Note: the PDK is modified. The flow below ran on ASAP7 with modified .lib files, in which the cells' delays, pin capacitances and power were randomly rescaled. The results are therefore not those of the original ASAP7. The other PDK files (.lef, .gds, wire RC) are unchanged.

<file path="src/rtl/mem_bist.sv">
// Purpose : March-style memory BIST engine. Writes a seed-based pattern across
//           DEPTH locations and reads it back, then repeats with the pattern
//           inverted. Mismatches are counted and the first one is logged.
// Latency : start sampled in IDLE -> WR0 next cycle; done pulses 4*DEPTH+3
//           cycles after the accepted start (67 for DEPTH=16).
// Backpressure: none. The memory must accept one strobe per cycle and return
//           read data one cycle after the read edge.
//
// Ports:
//   clk, rst_n        rising-edge clock, asynchronous active-low reset
//   start, abort      run request (IDLE only) / cancel a run in progress
//   seed              pattern base, captured on an accepted start
//   mem_write/read    memory strobes (never both high)
//   mem_addr/wdata    memory address and write data
//   mem_rdata         memory read data, valid one cycle after mem_read
//   busy, done, pass  run status; done is a one-cycle pulse in FIN
//   fail_addr/data    address and observed data of the first mismatch
//   err_count         mismatch count, saturating at 31
module mem_bist #(
  parameter int ADDR_W = 4,
  parameter int DATA_W = 8,
  parameter int DEPTH  = 16
) (
  input  logic              clk,
  input  logic              rst_n,
  input  logic              start,
  input  logic              abort,
  input  logic [DATA_W-1:0] seed,
  output logic              mem_write,
  output logic              mem_read,
  output logic [ADDR_W-1:0] mem_addr,
  output logic [DATA_W-1:0] mem_wdata,
  input  logic [DATA_W-1:0] mem_rdata,
  output logic              busy,
  output logic              done,
  output logic              pass,
  output logic [ADDR_W-1:0] fail_addr,
  output logic [DATA_W-1:0] fail_data,
  output logic [4:0]        err_count
);

  typedef enum logic [2:0] {
    IDLE = 3'd0,
    WR0  = 3'd1,
    RD0  = 3'd2,
    DRN0 = 3'd3,
    WR1  = 3'd4,
    RD1  = 3'd5,
    DRN1 = 3'd6,
    FIN  = 3'd7
  } state_e;

  localparam logic [ADDR_W-1:0] LAST_ADDR = ADDR_W'(DEPTH - 1);
  localparam logic [4:0]        ERR_MAX   = 5'd31;

  state_e              state_q, state_d;
  logic [ADDR_W-1:0]   addr_q, addr_d;
  logic [DATA_W-1:0]   seed_q, seed_d;

  // Read-compare pipeline: a read issued this cycle is checked next cycle
  // against the pattern of the address it was issued to.
  logic                rd_pend_q, rd_pend_d;
  logic [ADDR_W-1:0]   rd_addr_q, rd_addr_d;
  logic                rd_inv_q, rd_inv_d;

  logic [4:0]          err_q, err_d;
  logic [ADDR_W-1:0]   fail_addr_q, fail_addr_d;
  logic [DATA_W-1:0]   fail_data_q, fail_data_d;
  logic                pass_q, pass_d;

  logic                last_addr;
  logic                busy_c;
  logic                mismatch;
  logic [DATA_W-1:0]   rd_expect;

  // Pattern = (base + addr) mod 2**DATA_W, optionally inverted.
  function automatic logic [DATA_W-1:0] pattern(
    input logic [DATA_W-1:0] base,
    input logic [ADDR_W-1:0] a,
    input logic              inv
  );
    logic [DATA_W-1:0] p;
    p = base + DATA_W'(a);
    return inv ? ~p : p;
  endfunction

  assign last_addr = (addr_q == LAST_ADDR);
  assign busy_c    = (state_q == WR0) || (state_q == RD0) || (state_q == DRN0) ||
                     (state_q == WR1) || (state_q == RD1) || (state_q == DRN1);
  assign rd_expect = pattern(seed_q, rd_addr_q, rd_inv_q);
  assign mismatch  = rd_pend_q && (mem_rdata != rd_expect);

  // State register
  always_ff @(posedge clk or negedge rst_n) begin
    if (!rst_n) begin
      state_q <= IDLE;
    end else begin
      state_q <= state_d;
    end
  end

  // Datapath registers
  always_ff @(posedge clk or negedge rst_n) begin
    if (!rst_n) begin
      addr_q      <= '0;
      seed_q      <= '0;
      rd_pend_q   <= 1'b0;
      rd_addr_q   <= '0;
      rd_inv_q    <= 1'b0;
      err_q       <= '0;
      fail_addr_q <= '0;
      fail_data_q <= '0;
      pass_q      <= 1'b0;
    end else begin
      addr_q      <= addr_d;
      seed_q      <= seed_d;
      rd_pend_q   <= rd_pend_d;
      rd_addr_q   <= rd_addr_d;
      rd_inv_q    <= rd_inv_d;
      err_q       <= err_d;
      fail_addr_q <= fail_addr_d;
      fail_data_q <= fail_data_d;
      pass_q      <= pass_d;
    end
  end

  // Next-state and output decode
  always_comb begin
    state_d     = state_q;
    addr_d      = addr_q;
    seed_d      = seed_q;
    rd_pend_d   = 1'b0;
    rd_addr_d   = rd_addr_q;
    rd_inv_d    = rd_inv_q;
    err_d       = err_q;
    fail_addr_d = fail_addr_q;
    fail_data_d = fail_data_q;
    pass_d      = pass_q;

    mem_write   = 1'b0;
    mem_read    = 1'b0;
    mem_addr    = '0;
    mem_wdata   = '0;
    done        = 1'b0;

    // Compare is evaluated before the state decode so a mismatch on the
    // final read (checked in DRN1) is already in err_d when pass is set.
    if (mismatch) begin
      if (err_q != ERR_MAX) begin
        err_d = err_q + 5'd1;
      end
      // err_q only grows within a run, so zero means this is the first miss.
      if (err_q == 5'd0) begin
        fail_addr_d = rd_addr_q;
        fail_data_d = mem_rdata;
      end
    end

    case (state_q)
      IDLE: begin
        if (start) begin
          state_d     = WR0;
          seed_d      = seed;
          addr_d      = '0;
          err_d       = '0;
          fail_addr_d = '0;
          fail_data_d = '0;
          pass_d      = 1'b0;
        end
      end

      WR0, WR1: begin
        mem_write = 1'b1;
        mem_addr  = addr_q;
        mem_wdata = pattern(seed_q, addr_q, state_q == WR1);
        if (last_addr) begin
          addr_d  = '0;
          state_d = (state_q == WR0) ? RD0 : RD1;
        end else begin
          addr_d  = addr_q + 1'b1;
        end
      end

      RD0, RD1: begin
        mem_read  = 1'b1;
        mem_addr  = addr_q;
        rd_pend_d = 1'b1;
        rd_addr_d = addr_q;
        rd_inv_d  = (state_q == RD1);
        if (last_addr) begin
          addr_d  = '0;
          state_d = (state_q == RD0) ? DRN0 : DRN1;
        end else begin
          addr_d  = addr_q + 1'b1;
        end
      end

      DRN0: begin
        state_d = WR1;
      end

      DRN1: begin
        state_d = FIN;
        pass_d  = (err_d == 5'd0);
      end

      FIN: begin
        done    = 1'b1;
        state_d = IDLE;
      end

      default: begin
        state_d = IDLE;
      end
    endcase

    // Abort overrides everything in a busy state; strobes issued this cycle
    // still complete, but their compare is dropped.
    if (busy_c && abort) begin
      state_d   = IDLE;
      addr_d    = '0;
      rd_pend_d = 1'b0;
      pass_d    = 1'b0;
    end
  end

  assign busy      = busy_c;
  assign pass      = pass_q;
  assign err_count = err_q;
  assign fail_addr = fail_addr_q;
  assign fail_data = fail_data_q;

endmodule

</file>
<file path="config.mk">
export PLATFORM = asap7
export DESIGN_NAME = mem_bist
export DESIGN_NICKNAME = d
export VERILOG_FILES = /design/src/rtl/mem_bist.sv
export SDC_FILE = /design/constraint.sdc
export NUM_CORES = 1
export LEC_CHECK = 0
export BC_NLDM_LIB_FILES = /design/modified/asap7sc7p5t_AO_RVT_FF_nldm_211120.lib /design/modified/asap7sc7p5t_INVBUF_RVT_FF_nldm_220122.lib /design/modified/asap7sc7p5t_OA_RVT_FF_nldm_211120.lib /design/modified/asap7sc7p5t_SIMPLE_RVT_FF_nldm_211120.lib /design/modified/asap7sc7p5t_SEQ_RVT_FF_nldm_220123.lib
export BUFFER_PORTS_ARGS = -buffer_cell BUFx3_ASAP7_75t_R
export CORE_MARGIN = 1.5
export CORE_UTILIZATION = 42
export CORNER = BC
export DETAILED_ROUTE_END_ITERATION = 10
export GPL_TIMING_DRIVEN = 0
export PLACE_DENSITY = 0.72
export SYNTH_ARGS = -nofsm -noshare
export SYNTH_HDL_FRONTEND = slang
export SYNTH_SLANG_ARGS = --single-unit
export TNS_END_PERCENT = 10
</file>
<file path="constraint.sdc">
# times in ps, capacitances in fF
create_clock -name clk -period 230 [get_ports clk]
set_clock_uncertainty 10 [all_clocks]
set_input_delay 34.5 -clock clk [delete_from_list [all_inputs] [get_ports clk]]
set_output_delay 34.5 -clock clk [all_outputs]
set_load 1 [all_outputs]
</file>
<file path="asap7_excerpts/config.mk">
# From asap7/config.mk (excerpt)
# The design's config.mk overrides what is set with ?=.
export DONT_USE_CELLS          = *x1p*_ASAP7* *xp*_ASAP7*
export DONT_USE_CELLS          += SDF* ICG*
export PLACE_DENSITY ?= 0.60
export MIN_ROUTING_LAYER       ?= M2
export MIN_CLK_ROUTING_LAYER   ?= M4
export MAX_ROUTING_LAYER       ?= M7
</file>
<file path="asap7_excerpts/tech.lef">
# From asap7/lef/asap7_tech_1x_201209.lef (excerpt)
LAYER M2
  TYPE ROUTING ;
  DIRECTION HORIZONTAL ;
  WIDTH 0.018 ;
  PITCH 0.045 0.036 ;
END M2
LAYER M3
  TYPE ROUTING ;
  DIRECTION VERTICAL ;
  PITCH 0.036 ;
  WIDTH 0.018 ;
END M3
LAYER M4
  TYPE ROUTING ;
  DIRECTION HORIZONTAL ;
  PITCH 0.048 ;
  WIDTH 0.024 ;
END M4
LAYER M5
  TYPE ROUTING ;
  DIRECTION VERTICAL ;
  PITCH 0.048 ;
  WIDTH 0.024 ;
END M5
LAYER M6
  TYPE ROUTING ;
  DIRECTION HORIZONTAL ;
  PITCH 0.064 ;
  WIDTH 0.032 ;
END M6
LAYER M7
  TYPE ROUTING ;
  DIRECTION VERTICAL ;
  PITCH 0.064 ;
  WIDTH 0.032 ;
  TYPE ROUTING ;
  DIRECTION VERTICAL ;
END M7
# From asap7/lef/asap7sc7p5t_28_R_1x_220121a.lef (excerpt)
SITE asap7sc7p5t
  CLASS CORE ;
  SIZE 0.054 BY 0.270 ;
END asap7sc7p5t
</file>
<file path="asap7_excerpts/setRC.tcl">
# From asap7/setRC.tcl (excerpt)
# Resistance in kohm and capacitance in fF, per um of wire. Final timing uses extracted values instead.
set_layer_rc -layer M2 -resistance 4.62311E-02 -capacitance 1.84542E-01
set_layer_rc -layer M3 -resistance 3.63251E-02 -capacitance 1.53955E-01
set_layer_rc -layer M4 -resistance 2.03083E-02 -capacitance 1.89434E-01
set_layer_rc -layer M5 -resistance 1.93005E-02 -capacitance 1.71593E-01
set_layer_rc -layer M6 -resistance 1.18619E-02 -capacitance 1.76146E-01
set_layer_rc -layer M7 -resistance 1.25311E-02 -capacitance 1.47030E-01
set_wire_rc -signal -resistance 3.23151E-02 -capacitance 1.73323E-01
set_wire_rc -clock -resistance 5.13971E-02 -capacitance 1.44549E-01
</file>
<file path="asap7_excerpts/modified/cells.lib">
/* modified .lib: these are not the original PDK's values */
/* An excerpt, not the whole library; the values are the modified ones that the flow read. It holds,
   for a selection of cell families, the type with the most instances after synthesis. It also
   covers part of the worst setup path after synthesis. Delay tables are given for some arcs of that
   path, cut to the rows and columns near its slews and loads. Of an arc's conditions, only those
   that set its delay on the path are kept. The other tables are samples, cut to their first index
   points. All files have the units and conditions of the first. Everything else is left out. */
/* /design/modified/asap7sc7p5t_AO_RVT_FF_nldm_211120.lib (modified) */
library (asap7sc7p5t_AO_RVT_FF_nldm_211120) {
  delay_model : table_lookup;
  capacitive_load_unit (1,ff);
  leakage_power_unit : "1pW";
  time_unit : "1ps";
  voltage_unit : "1V";
  nom_voltage : 0.77;
  lu_table_template (delay_template_7x7_x1) {
    variable_1 : input_net_transition;
    variable_2 : total_output_net_capacitance;
  }
  power_lut_template (power_template_7x7_x1) {
    variable_1 : input_transition_time;
    variable_2 : total_output_net_capacitance;
  }
  cell (AO21x1_ASAP7_75t_R) {
    area : 0.08748;
    leakage_power () {
      value : 68.8927;
    }
    pin (Y) {
      direction : output;
      function : "(A1 * A2) + (B)";
      timing () {
        related_pin : "A1";
        timing_sense : positive_unate;
        timing_type : combinational;
        cell_rise (delay_template_7x7_x1) {
          index_1 ("5, 10, 20");
          index_2 ("0.72, 1.44");
          values ( \
            "10.4597, 12.3893", \
            "11.2044, 13.1372", \
            "12.4375, 14.4056" \
          );
        }
      }
      internal_power () {
        related_pin : "B";
        when : "(!A1 * !A2)";
        rise_power (power_template_7x7_x1) {
          index_1 ("5, 10, 20");
          index_2 ("0.72, 1.44, 2.88");
          values ( \
            "0.158195, 0.165637, 0.172091", \
            "0.150599, 0.156723, 0.163403", \
            "0.146152, 0.151703, 0.158758" \
          );
        }
      }
    }
    pin (A1) {
      direction : input;
      capacitance : 0.669609;
      rise_capacitance : 0.669609;
      fall_capacitance : 0.660525;
    }
    pin (A2) {
      direction : input;
      capacitance : 0.684907;
      rise_capacitance : 0.684907;
      fall_capacitance : 0.684721;
    }
    pin (B) {
      direction : input;
      capacitance : 0.68522;
      rise_capacitance : 0.676963;
      fall_capacitance : 0.68522;
    }
  }
}
/* /design/modified/asap7sc7p5t_INVBUF_RVT_FF_nldm_220122.lib (modified) */
library (asap7sc7p5t_INVBUF_RVT_FF_nldm_211120) {
  lu_table_template (delay_template_7x7_x1) {
    variable_1 : input_net_transition;
    variable_2 : total_output_net_capacitance;
  }
  cell (BUFx2_ASAP7_75t_R) {
    area : 0.0729;
    leakage_power () {
      value : 111.333;
    }
    pin (Y) {
      direction : output;
      function : "A";
    }
    pin (A) {
      direction : input;
      capacitance : 0.652057;
      rise_capacitance : 0.652057;
      fall_capacitance : 0.651678;
    }
  }
  cell (BUFx6f_ASAP7_75t_R) {
    area : 0.1458;
    pin (Y) {
      direction : output;
      function : "A";
      timing () {
        related_pin : "A";
        timing_sense : positive_unate;
        timing_type : combinational;
        cell_rise (delay_template_7x7_x1) {
          index_1 ("10, 20");
          index_2 ("2.88, 5.76, 11.52");
          values ( \
            "8.29088, 9.38945, 11.2822", \
            "9.93876, 11.0501, 12.9511" \
          );
        }
      }
    }
    pin (A) {
      direction : input;
      capacitance : 1.50647;
      rise_capacitance : 1.50647;
      fall_capacitance : 1.50247;
    }
  }
  cell (INVx1_ASAP7_75t_R) {
    area : 0.04374;
    leakage_power () {
      value : 35.8778;
    }
    pin (Y) {
      direction : output;
      function : "!A";
      timing () {
        related_pin : "A";
        timing_sense : negative_unate;
        timing_type : combinational;
        cell_rise (delay_template_7x7_x1) {
          index_1 ("20, 40");
          index_2 ("1.44, 2.88");
          values ( \
            "11.7857, 16.3958", \
            "15.6939, 21.8695" \
          );
        }
      }
    }
    pin (A) {
      direction : input;
      capacitance : 0.793111;
      rise_capacitance : 0.793066;
      fall_capacitance : 0.793111;
    }
  }
}
/* /design/modified/asap7sc7p5t_OA_RVT_FF_nldm_211120.lib (modified) */
library (asap7sc7p5t_OA_RVT_FF_nldm_211120) {
  lu_table_template (delay_template_7x7_x1) {
    variable_1 : input_net_transition;
    variable_2 : total_output_net_capacitance;
  }
  cell (OA211x2_ASAP7_75t_R) {
    area : 0.11664;
    pin (Y) {
      direction : output;
      function : "(A1 * B * C) + (A2 * B * C)";
      timing () {
        related_pin : "A2";
        timing_sense : positive_unate;
        timing_type : combinational;
        cell_rise (delay_template_7x7_x1) {
          index_1 ("5, 10");
          index_2 ("1.44, 2.88");
          values ( \
            "13.8051, 15.9258", \
            "14.6824, 16.7708" \
          );
        }
      }
    }
    pin (A1) {
      direction : input;
      capacitance : 0.524931;
      rise_capacitance : 0.52054;
      fall_capacitance : 0.524931;
    }
    pin (A2) {
      direction : input;
      capacitance : 0.553306;
      rise_capacitance : 0.552965;
      fall_capacitance : 0.553306;
    }
    pin (B) {
      direction : input;
      capacitance : 0.423906;
      rise_capacitance : 0.423906;
      fall_capacitance : 0.417382;
    }
    pin (C) {
      direction : input;
      capacitance : 0.433843;
      rise_capacitance : 0.433843;
      fall_capacitance : 0.425968;
    }
  }
  cell (OA21x2_ASAP7_75t_R) {
    area : 0.10206;
    leakage_power () {
      value : 78.1394;
    }
    pin (Y) {
      direction : output;
      function : "(A1 * B) + (A2 * B)";
    }
    pin (A1) {
      direction : input;
      capacitance : 0.599806;
      rise_capacitance : 0.591816;
      fall_capacitance : 0.599806;
    }
    pin (A2) {
      direction : input;
      capacitance : 0.629035;
      rise_capacitance : 0.629035;
      fall_capacitance : 0.628968;
    }
    pin (B) {
      direction : input;
      capacitance : 0.617231;
      rise_capacitance : 0.617231;
      fall_capacitance : 0.610374;
    }
  }
}
/* /design/modified/asap7sc7p5t_SIMPLE_RVT_FF_nldm_211120.lib (modified) */
library (asap7sc7p5t_SIMPLE_RVT_FF_nldm_250407) {
  lu_table_template (delay_template_7x7) {
    variable_1 : input_net_transition;
    variable_2 : total_output_net_capacitance;
  }
  power_lut_template (power_template_7x7) {
    variable_1 : input_transition_time;
    variable_2 : total_output_net_capacitance;
  }
  cell (AND2x2_ASAP7_75t_R) {
    area : 0.08748;
    cell_leakage_power : 68.5421;
    leakage_power () {
      value : 68.5421;
    }
    pin (Y) {
      direction : output;
      function : "(A * B)";
      timing () {
        related_pin : "A";
        timing_sense : positive_unate;
        timing_type : combinational;
        cell_rise (delay_template_7x7) {
          index_1 ("5, 10, 20");
          index_2 ("1.44, 2.88");
          values ( \
            "8.35609, 9.7869", \
            "8.91383, 10.3433", \
            "9.90922, 11.3462" \
          );
        }
      }
    }
    pin (A) {
      direction : input;
      capacitance : 0.588148;
      rise_capacitance : 0.588148;
      fall_capacitance : 0.576405;
    }
    pin (B) {
      direction : input;
      capacitance : 0.600091;
      rise_capacitance : 0.599185;
      fall_capacitance : 0.600091;
    }
  }
  cell (FAx1_ASAP7_75t_R) {
    area : 0.20412;
    cell_leakage_power : 97.4381;
    leakage_power () {
      value : 97.4381;
    }
    pin (CON) {
      direction : output;
      function : "(!A * !B) + (!A * !CI) + (!B * !CI)";
      timing () {
        related_pin : "A";
        timing_sense : negative_unate;
        timing_type : combinational;
        when : "(!B * CI)";
        cell_fall (delay_template_7x7) {
          index_1 ("20, 40");
          index_2 ("0.72, 1.44, 2.88");
          values ( \
            "9.41365, 11.4868, 15.3897", \
            "11.2037, 13.5584, 17.8486" \
          );
        }
      }
    }
    pin (SN) {
      direction : output;
      function : "(A * B * !CI) + (A * !B * CI) + (!A * B * CI) + (!A * !B * !CI)";
    }
    pin (A) {
      direction : input;
      capacitance : 2.18631;
      rise_capacitance : 2.18631;
      fall_capacitance : 2.1843;
    }
    pin (B) {
      direction : input;
      capacitance : 2.39892;
      rise_capacitance : 2.39542;
      fall_capacitance : 2.39892;
    }
    pin (CI) {
      direction : input;
      capacitance : 1.76688;
      rise_capacitance : 1.76447;
      fall_capacitance : 1.76688;
    }
  }
  cell (NAND2x1_ASAP7_75t_R) {
    area : 0.08748;
    cell_leakage_power : 78.1344;
    leakage_power () {
      value : 78.1344;
    }
    pin (Y) {
      direction : output;
      function : "(!A) + (!B)";
    }
    pin (A) {
      direction : input;
      capacitance : 1.26241;
      rise_capacitance : 1.26241;
      fall_capacitance : 1.22301;
    }
    pin (B) {
      direction : input;
      capacitance : 1.26424;
      rise_capacitance : 1.26236;
      fall_capacitance : 1.26424;
    }
  }
  cell (NAND2x2_ASAP7_75t_R) {
    area : 0.1458;
    pin (Y) {
      direction : output;
      function : "(!A) + (!B)";
      timing () {
        related_pin : "A";
        timing_sense : negative_unate;
        timing_type : combinational;
        cell_rise (delay_template_7x7) {
          index_1 ("5, 10");
          index_2 ("1.44, 2.88");
          values ( \
            "6.16178, 7.7759", \
            "7.4789, 9.1028" \
          );
        }
      }
    }
    pin (A) {
      direction : input;
      capacitance : 2.45594;
      rise_capacitance : 2.45594;
      fall_capacitance : 2.38234;
    }
    pin (B) {
      direction : input;
      capacitance : 2.59946;
      rise_capacitance : 2.595;
      fall_capacitance : 2.59946;
    }
  }
  cell (NOR2x1_ASAP7_75t_R) {
    area : 0.08748;
    cell_leakage_power : 36.2396;
    leakage_power () {
      value : 36.2396;
    }
    pin (Y) {
      direction : output;
      function : "(!A * !B)";
      timing () {
        related_pin : "A";
        timing_sense : negative_unate;
        timing_type : combinational;
        cell_rise (delay_template_7x7) {
          index_1 ("5, 10");
          index_2 ("0.72, 1.44");
          values ( \
            "6.72714, 8.60009", \
            "7.93548, 9.86821" \
          );
        }
      }
    }
    pin (A) {
      direction : input;
      capacitance : 1.07855;
      rise_capacitance : 1.04222;
      fall_capacitance : 1.07855;
    }
    pin (B) {
      direction : input;
      capacitance : 1.09315;
      rise_capacitance : 1.09315;
      fall_capacitance : 1.09121;
    }
  }
  cell (OR3x1_ASAP7_75t_R) {
    area : 0.08748;
    cell_leakage_power : 50.2366;
    leakage_power () {
      value : 50.2366;
    }
    pin (Y) {
      direction : output;
      function : "(A) + (B) + (C)";
    }
    pin (A) {
      direction : input;
      capacitance : 0.745212;
      rise_capacitance : 0.745212;
      fall_capacitance : 0.743812;
    }
    pin (B) {
      direction : input;
      capacitance : 0.699033;
      rise_capacitance : 0.685664;
      fall_capacitance : 0.699033;
    }
    pin (C) {
      direction : input;
      capacitance : 0.736746;
      rise_capacitance : 0.721806;
      fall_capacitance : 0.736746;
    }
  }
  cell (OR5x1_ASAP7_75t_R) {
    area : 0.11664;
    pin (Y) {
      direction : output;
      function : "(A) + (B) + (C) + (D) + (E)";
      timing () {
        related_pin : "C";
        timing_sense : positive_unate;
        timing_type : combinational;
        cell_fall (delay_template_7x7) {
          index_1 ("5, 10, 20");
          index_2 ("0.72, 1.44, 2.88");
          values ( \
            "17.5432, 19.4194, 22.4609", \
            "18.1009, 19.976, 23.0155", \
            "19.1597, 21.0333, 24.0714" \
          );
        }
      }
    }
    pin (A) {
      direction : input;
      capacitance : 0.646768;
      rise_capacitance : 0.646768;
      fall_capacitance : 0.644597;
    }
    pin (B) {
      direction : input;
      capacitance : 0.595625;
      rise_capacitance : 0.582636;
      fall_capacitance : 0.595625;
    }
    pin (C) {
      direction : input;
      capacitance : 0.59334;
      rise_capacitance : 0.579721;
      fall_capacitance : 0.59334;
    }
    pin (D) {
      direction : input;
      capacitance : 0.593803;
      rise_capacitance : 0.579126;
      fall_capacitance : 0.593803;
    }
    pin (E) {
      direction : input;
      capacitance : 0.64028;
      rise_capacitance : 0.624668;
      fall_capacitance : 0.64028;
    }
  }
  cell (TIEHIx1_ASAP7_75t_R) {
    area : 0.04374;
    cell_leakage_power : 1.15025;
    leakage_power () {
      value : 1.15025;
    }
    pin (H) {
      direction : output;
      function : "1";
    }
  }
  cell (XNOR2x2_ASAP7_75t_R) {
    area : 0.16038;
    cell_leakage_power : 214.567;
    leakage_power () {
      value : 214.567;
    }
    pin (Y) {
      direction : output;
      function : "(A * B) + (!A * !B)";
      timing () {
        related_pin : "A";
        timing_sense : negative_unate;
        timing_type : combinational;
        when : "!B";
        cell_fall (delay_template_7x7) {
          index_1 ("20, 40");
          index_2 ("1.44, 2.88");
          values ( \
            "19.7634, 21.5592", \
            "22.0322, 23.8283" \
          );
        }
      }
      internal_power () {
        related_pin : "B";
        rise_power (power_template_7x7) {
          index_1 ("5, 10");
          index_2 ("1.44, 2.88, 5.76");
          values ( \
            "1.28126, 1.30148, 1.31864", \
            "1.26902, 1.28803, 1.30624" \
          );
        }
      }
    }
    pin (A) {
      direction : input;
      capacitance : 1.27704;
      rise_capacitance : 1.26948;
      fall_capacitance : 1.27704;
    }
    pin (B) {
      direction : input;
      capacitance : 1.19692;
      rise_capacitance : 1.19692;
      fall_capacitance : 1.0835;
    }
  }
}
/* /design/modified/asap7sc7p5t_SEQ_RVT_FF_nldm_220123.lib (modified) */
library (asap7sc7p5t_SEQ_RVT_FF_nldm_220123) {
  lu_table_template (delay_template_7x7) {
    variable_1 : input_net_transition;
    variable_2 : total_output_net_capacitance;
  }
  power_lut_template (passive_power_template_7x1) {
    variable_1 : input_transition_time;
  }
  cell (DFFASRHQNx1_ASAP7_75t_R) {
    area : 0.37908;
    leakage_power () {
      value : 160.164;
    }
    pin (QN) {
      direction : output;
      function : "IQN";
      timing () {
        related_pin : "CLK";
        timing_sense : non_unate;
        timing_type : rising_edge;
        cell_fall (delay_template_7x7) {
          index_1 ("5, 10");
          index_2 ("2.88, 5.76");
          values ( \
            "34.1323, 41.1646", \
            "35.255, 42.2852" \
          );
        }
      }
    }
    pin (CLK) {
      direction : input;
      capacitance : 0.472963;
      rise_capacitance : 0.472963;
      fall_capacitance : 0.472781;
      internal_power () {
        when : "(!D * !RESETN * !SETN * !QN)";
        rise_power (passive_power_template_7x1) {
          index_1 ("5, 10");
          values ( \
            "0.38133, 0.375812" \
          );
        }
      }
    }
    pin (D) {
      direction : input;
      capacitance : 0.586023;
      rise_capacitance : 0.586023;
      fall_capacitance : 0.58328;
    }
    pin (RESETN) {
      direction : input;
      capacitance : 0.754734;
      rise_capacitance : 0.754734;
      fall_capacitance : 0.752285;
    }
    pin (SETN) {
      direction : input;
      capacitance : 1.09459;
      rise_capacitance : 1.09238;
      fall_capacitance : 1.09459;
    }
    ff (IQN,IQNN) {
      clear : "!SETN";
      clocked_on : "CLK";
      next_state : "!D";
      preset : "!RESETN";
    }
  }
}
</file>
The following results are with the modified .lib, not the original.
[The excerpt's cells in the synthesized netlist]
Instances and area
  INVx1: number 41, area of all instances 1.793 um^2
  DFFASRHQNx1: number 39, area of all instances 14.784 um^2
  AO21x1: number 31, area of all instances 2.712 um^2
  NOR2x1: number 20, area of all instances 1.750 um^2
  OA21x2: number 18, area of all instances 1.837 um^2
  XNOR2x2: number 17, area of all instances 2.726 um^2
  AND2x2: number 17, area of all instances 1.487 um^2
  NAND2x1: number 15, area of all instances 1.312 um^2
  OR3x1: number 13, area of all instances 1.137 um^2
  BUFx2: number 13, area of all instances 0.948 um^2
  OA211x2: number 6, area of all instances 0.700 um^2
  FAx1: number 4, area of all instances 0.816 um^2
  BUFx6f: number 4, area of all instances 0.583 um^2
  NAND2x2: number 2, area of all instances 0.292 um^2
  OR5x1: number 1, area of all instances 0.117 um^2
  TIEHIx1: number 1, area of all instances 0.044 um^2
  other types (21): number 65, area of all instances 7.654 um^2
  all cells: number 307, area of all instances 40.693 um^2

[Worst setup path after synthesis, arc by arc]
OpenSTA, ideal clock, no wires.
Launch
  path type: register to register
  clock arrival at the launching flip-flop: 0.0 ps
Arcs
  DFFASRHQNx1: pins CLK->QN, edge in and out rise->fall, input slew 0.0 ps, output load 4.54 fF, arc delay 37.1 ps
  INVx1: pins A->Y, edge in and out fall->rise, input slew 25.3 ps, output load 2.86 fF, arc delay 17.8 ps
  FAx1: pins A->CON, edge in and out rise->fall, input slew 23.0 ps, output load 2.43 fF, arc delay 14.5 ps
  FAx1: pins CON->SN, edge in and out fall->rise, input slew 22.6 ps, output load 1.27 fF, arc delay 10.5 ps
  XNOR2x2: pins A->Y, edge in and out rise->fall, input slew 23.4 ps, output load 2.00 fF, arc delay 20.8 ps
  OR3x1: pins C->Y, edge in and out fall->fall, input slew 7.1 ps, output load 0.61 fF, arc delay 11.6 ps
  OA21x2: pins B->Y, edge in and out fall->fall, input slew 4.7 ps, output load 0.74 fF, arc delay 8.3 ps
  OR3x1: pins A->Y, edge in and out fall->fall, input slew 4.7 ps, output load 0.59 fF, arc delay 10.3 ps
  OR5x1: pins C->Y, edge in and out fall->fall, input slew 4.7 ps, output load 2.29 fF, arc delay 21.2 ps
  BUFx6f: pins A->Y, edge in and out fall->fall, input slew 11.6 ps, output load 10.22 fF, arc delay 11.4 ps
  NAND2x2: pins A->Y, edge in and out fall->rise, input slew 7.9 ps, output load 2.85 fF, arc delay 8.5 ps
  BUFx6f: pins A->Y, edge in and out rise->rise, input slew 11.1 ps, output load 6.23 fF, arc delay 9.7 ps
  OA211x2: pins A2->Y, edge in and out rise->rise, input slew 6.3 ps, output load 0.59 fF, arc delay 12.8 ps
End of the path
  data arrival time: 194.6 ps
  required time: 209.4 ps
  setup slack: 14.8 ps

The following results are with the modified .lib, not the original.
==> results.toml <==
[run_status]
status = "complete, but fails checks"
violations = "setup timing"

[timing]
hold_viol = 0
tightest_slew_ps = 75.56
setup_viol = 3
fmax_ghz = 4.183
fin_hold_ws_ps = 1.277
slew_violations = 0
grt_setup_unrepaired = "true"
fin_crit_sh = 1.039
min_period_ps = 239.1
maxSlewHeadroom = 0.7639
timing.final.ws_setup_ps = -9.056

[global_route]
grt_pass1_wl_um = 1364
grtUsageTotal = 0.06347
grt_max_degree = 40
overflow = 0
first_global_vias = 2800

[critical_path]
worstPathRequired_ps = 186
rr_endpoint = "fail_addr[0]"
path_max_fanout = 3
worstPathArrival_ps = 195
end_kind = "output port"
start_kind = "register"
cpPeakStageDelay_ps = 35
reg2reg_depth = 11
crit_chain = "OR2x6, FAx1, INVx1, FAx1, FAx1, OR3x1, NOR2x1, XOR2x2, NAND2x1, OAI21x1, BUFx3"
cp_slowest_cell = "DFFASRHQNx1"
crit_top_cell = "FAx1"
criticalPathCategory = "reg2out"
regToRegSetupSlack_ps = 5
critical_path.reg2reg.startpoint = "rd_addr_q[1]"

[power_and_ir_drop]
p_comb_frac = 0.431
vdd_ir_drop_max_mv = 7.086
cellPowerDensity_nw_per_um2 = 17630
clkPwrFrac = 0.299
p_leak_nw = 30.89
p_int_mw = 0.6003
swShare = 0.3270
power_frac_seq = 0.271
power_switching_mw = 0.2917

[drt]
drt_pass1_iterations = 2
via_count = 2999
drc_errors = 0
post_drt_wl_per_cell_um = 1.790
drtAntennaViolNets = 0
wirelength_um = 863
viasPerCell = 6.222
dr.first_iter.drc_count = 53

[finish]
drive_gt1_frac = 0.4268
final_nets = 433
fill_cells = 529
seqCellArea_um2 = 14.78
multi_input_area_um2 = 22.39
n_antenna_cell = 0
design_area_um2 = 50.59
syn_to_final_growth_pct = 24.33
fin_cells = 482
final_util = 0.5296

[yosys]
ys_types = 37
synth-main-ff-cell = "DFFASRHQNx1"
yosys.area.top_type = "DFFASRHQNx1"
avgSynthCellArea_um2 = 0.1326
synth_seq_cells = 39
syn_area_um2 = 40.69
netlist.area_leader.share = 0.3633
synth_area_leaders = "DFFASRHQNx1 (36%), XNOR2x2 (6.7%), AO21x1 (6.7%)"
yosysWarnings = 1
async_reset_ff_frac = 1.000
synth-seq-area-share = 0.3633
syn-instance-count = 307

[placed_design]
numPortBuffers = 53
place.gp.congestion = 0.5150
dpl.cell_count = 470
post-place-ws_ps = 2.128
place_area_um2 = 49.09
hpwlAfterDp_um = 668

[cts]
cts.htree.levels = 2
clock-sinks = 39
numCtsBuffers = 5
clkTransAtPathRegs_ps = 20
clock-root-buffer = "BUFx2"
clockBufferDepth = 2
cts_tree = "done"
clock_latency_ps = 27

[floorplan]
core_um2 = 95.53
num_rows = 36
fp.dieW_um = 12.84
ios = 54
die_y_um = 12.84
floorplan.die_area_um2 = 164.9
start_util = 0.4260

[hold_path]
hp-class = "in2async"

[job]
maxCapViolations = 0
-- per-stage QoR --
stage	total power, mW	setup TNS (ps)
2_1_floorplan	0.5268	0
3_3_place_gp	0.6145	0
3_5_place_dp	0.6173	0
4_1_cts	0.8985	-31.38
5_1_grt	0.9185	-54.73
6_report	0.8920	-17.82
-- logic make-up (layout without fill, tap and decap cells) --
group | count (synthesis) | in the layout | synth area share
DFF | 39 | 39 | 0.3633
adders and majority gates | 7 | 7 | 0.02974
AOI/OAI and AO/OA | 79 | 79 | 0.2057
buffers and inverters | 61 | 126 | 0.08814
other | 1 | 39 | 0.001075
and+or+nand+nor | 96 | 96 | 0.2171
xor gates and xnor gates | 24 | 24 | 0.09495
-- per-layer routing --
layer	share of wire	wire length [um]	up-vias	GRT usage
M1	-	-	1165	-
M2	0.40	349	1685	0.1445
M3	0.49	427	120	0.1290
M4	0.072	62	29	0.02021
M5	0.027	23	0	0.01460
M6	0	0	0	0
M7	0	0	-	0
-- sequential cells by signal (all words and copies together) (netlist names), 3 cells and up --
register	cells
fail_data	8
seed_q	8
err_count	5
addr_q	4
fail_addr	4
rd_addr_q	4
state_q	3
-- critical path: cells and delay by family, from the launching register on --
family / cells / cell delay (ps)
AOI/OAI and AO/OA: 1 / 4
xor gates and xnor gates: 1 / 20
adders and majority gates: 3 / 40
buffers and inverters: 2 / 21
DFF: 1 / 35
and+or+nand+nor: 4 / 45
-- cell usage after synthesis (4+ instances only) --
| cell type | number |
|---|---|
| INVx1 | 41 |
| DFFASRHQNx1 | 39 |
| AO21x1 | 31 |
| NOR2x1 | 20 |
| OA21x2 | 18 |
| AND2x2 | 17 |
| XNOR2x2 | 17 |
| NAND2x1 | 15 |
| BUFx2 | 13 |
| OR3x1 | 13 |
| AND3x1 | 11 |
| AND4x1 | 8 |
| OAI21x1 | 8 |
| AO21x2 | 7 |
| OA211x2 | 6 |
| XOR2x2 | 6 |
| BUFx6f | 4 |
| FAx1 | 4 |
-- placed cells by master (no fill, tap or decap), drive strengths merged --
cell type / count
AND2: 17
AND3: 11
AND4: 10
AND5: 1
AO21: 38
AO211: 1
AO22: 1
AO222: 1
AO32: 1
AOI21: 1
BUF: 84
DFFASRHQN: 39
FA: 4
INV: 42
MAJ: 3
NAND2: 17
NOR2: 20
OA21: 18
OA211: 6
OA22: 1
OA221: 1
OA222: 1
OAI21: 8
OAI22: 1
OR2: 6
OR3: 13
OR5: 1
TIEHI: 39
XNOR2: 18
XOR2: 6
-- timing repair --
item	4_1_cts	5_1_grt
setup buffers	4	2
setup endpoints to repair	6	15
gates resized for setup	3	0
pin swaps	8	9
hold buffers	0	0
-- power by group through the flow --
stage | Clock, mW | Combinational [mW] | Sequential [mW]
5_1_grt | 0.275 | 0.401 | 0.243
2_1_floorplan | 0 | 0.277 | 0.250
6_report | 0.266 | 0.384 | 0.241
4_1_cts | 0.268 | 0.388 | 0.243
3_5_place_dp | 0 | 0.362 | 0.255
3_3_place_gp | 0 | 0.360 | 0.255
-- worst max path at each step --
stage                     slack [ps]  cells after the start  startpoint           end
after global placement             4                     11   seed_q[1]  fail_addr[2]
after floorplan                   15                     11   seed_q[1]  fail_addr[1]
after CTS                        -13                     12   seed_q[0]  mem_wdata[7]
final                             -9                     11   addr_q[0]  mem_wdata[7]
after detailed placement           2                     11   seed_q[1]  fail_addr[1]
after global routing             -20                     11   seed_q[0]  mem_wdata[7]
-- cell type report --
| class | instances | area share |
|---|---|---|
| clock inverter | 1 | 0.001441 |
| multi-input combinational | 206 | 0.4427 |
| sequential | 39 | 0.2922 |
| tie | 39 | 0.03372 |
| buffer | 18 | 0.03112 |
| clock buffer | 7 | 0.01988 |
| tap | 72 | 0.04150 |
| inverter | 41 | 0.03545 |
| timing repair buffer | 59 | 0.1020 |
Note: power is estimated with default switching activity, not from simulation.
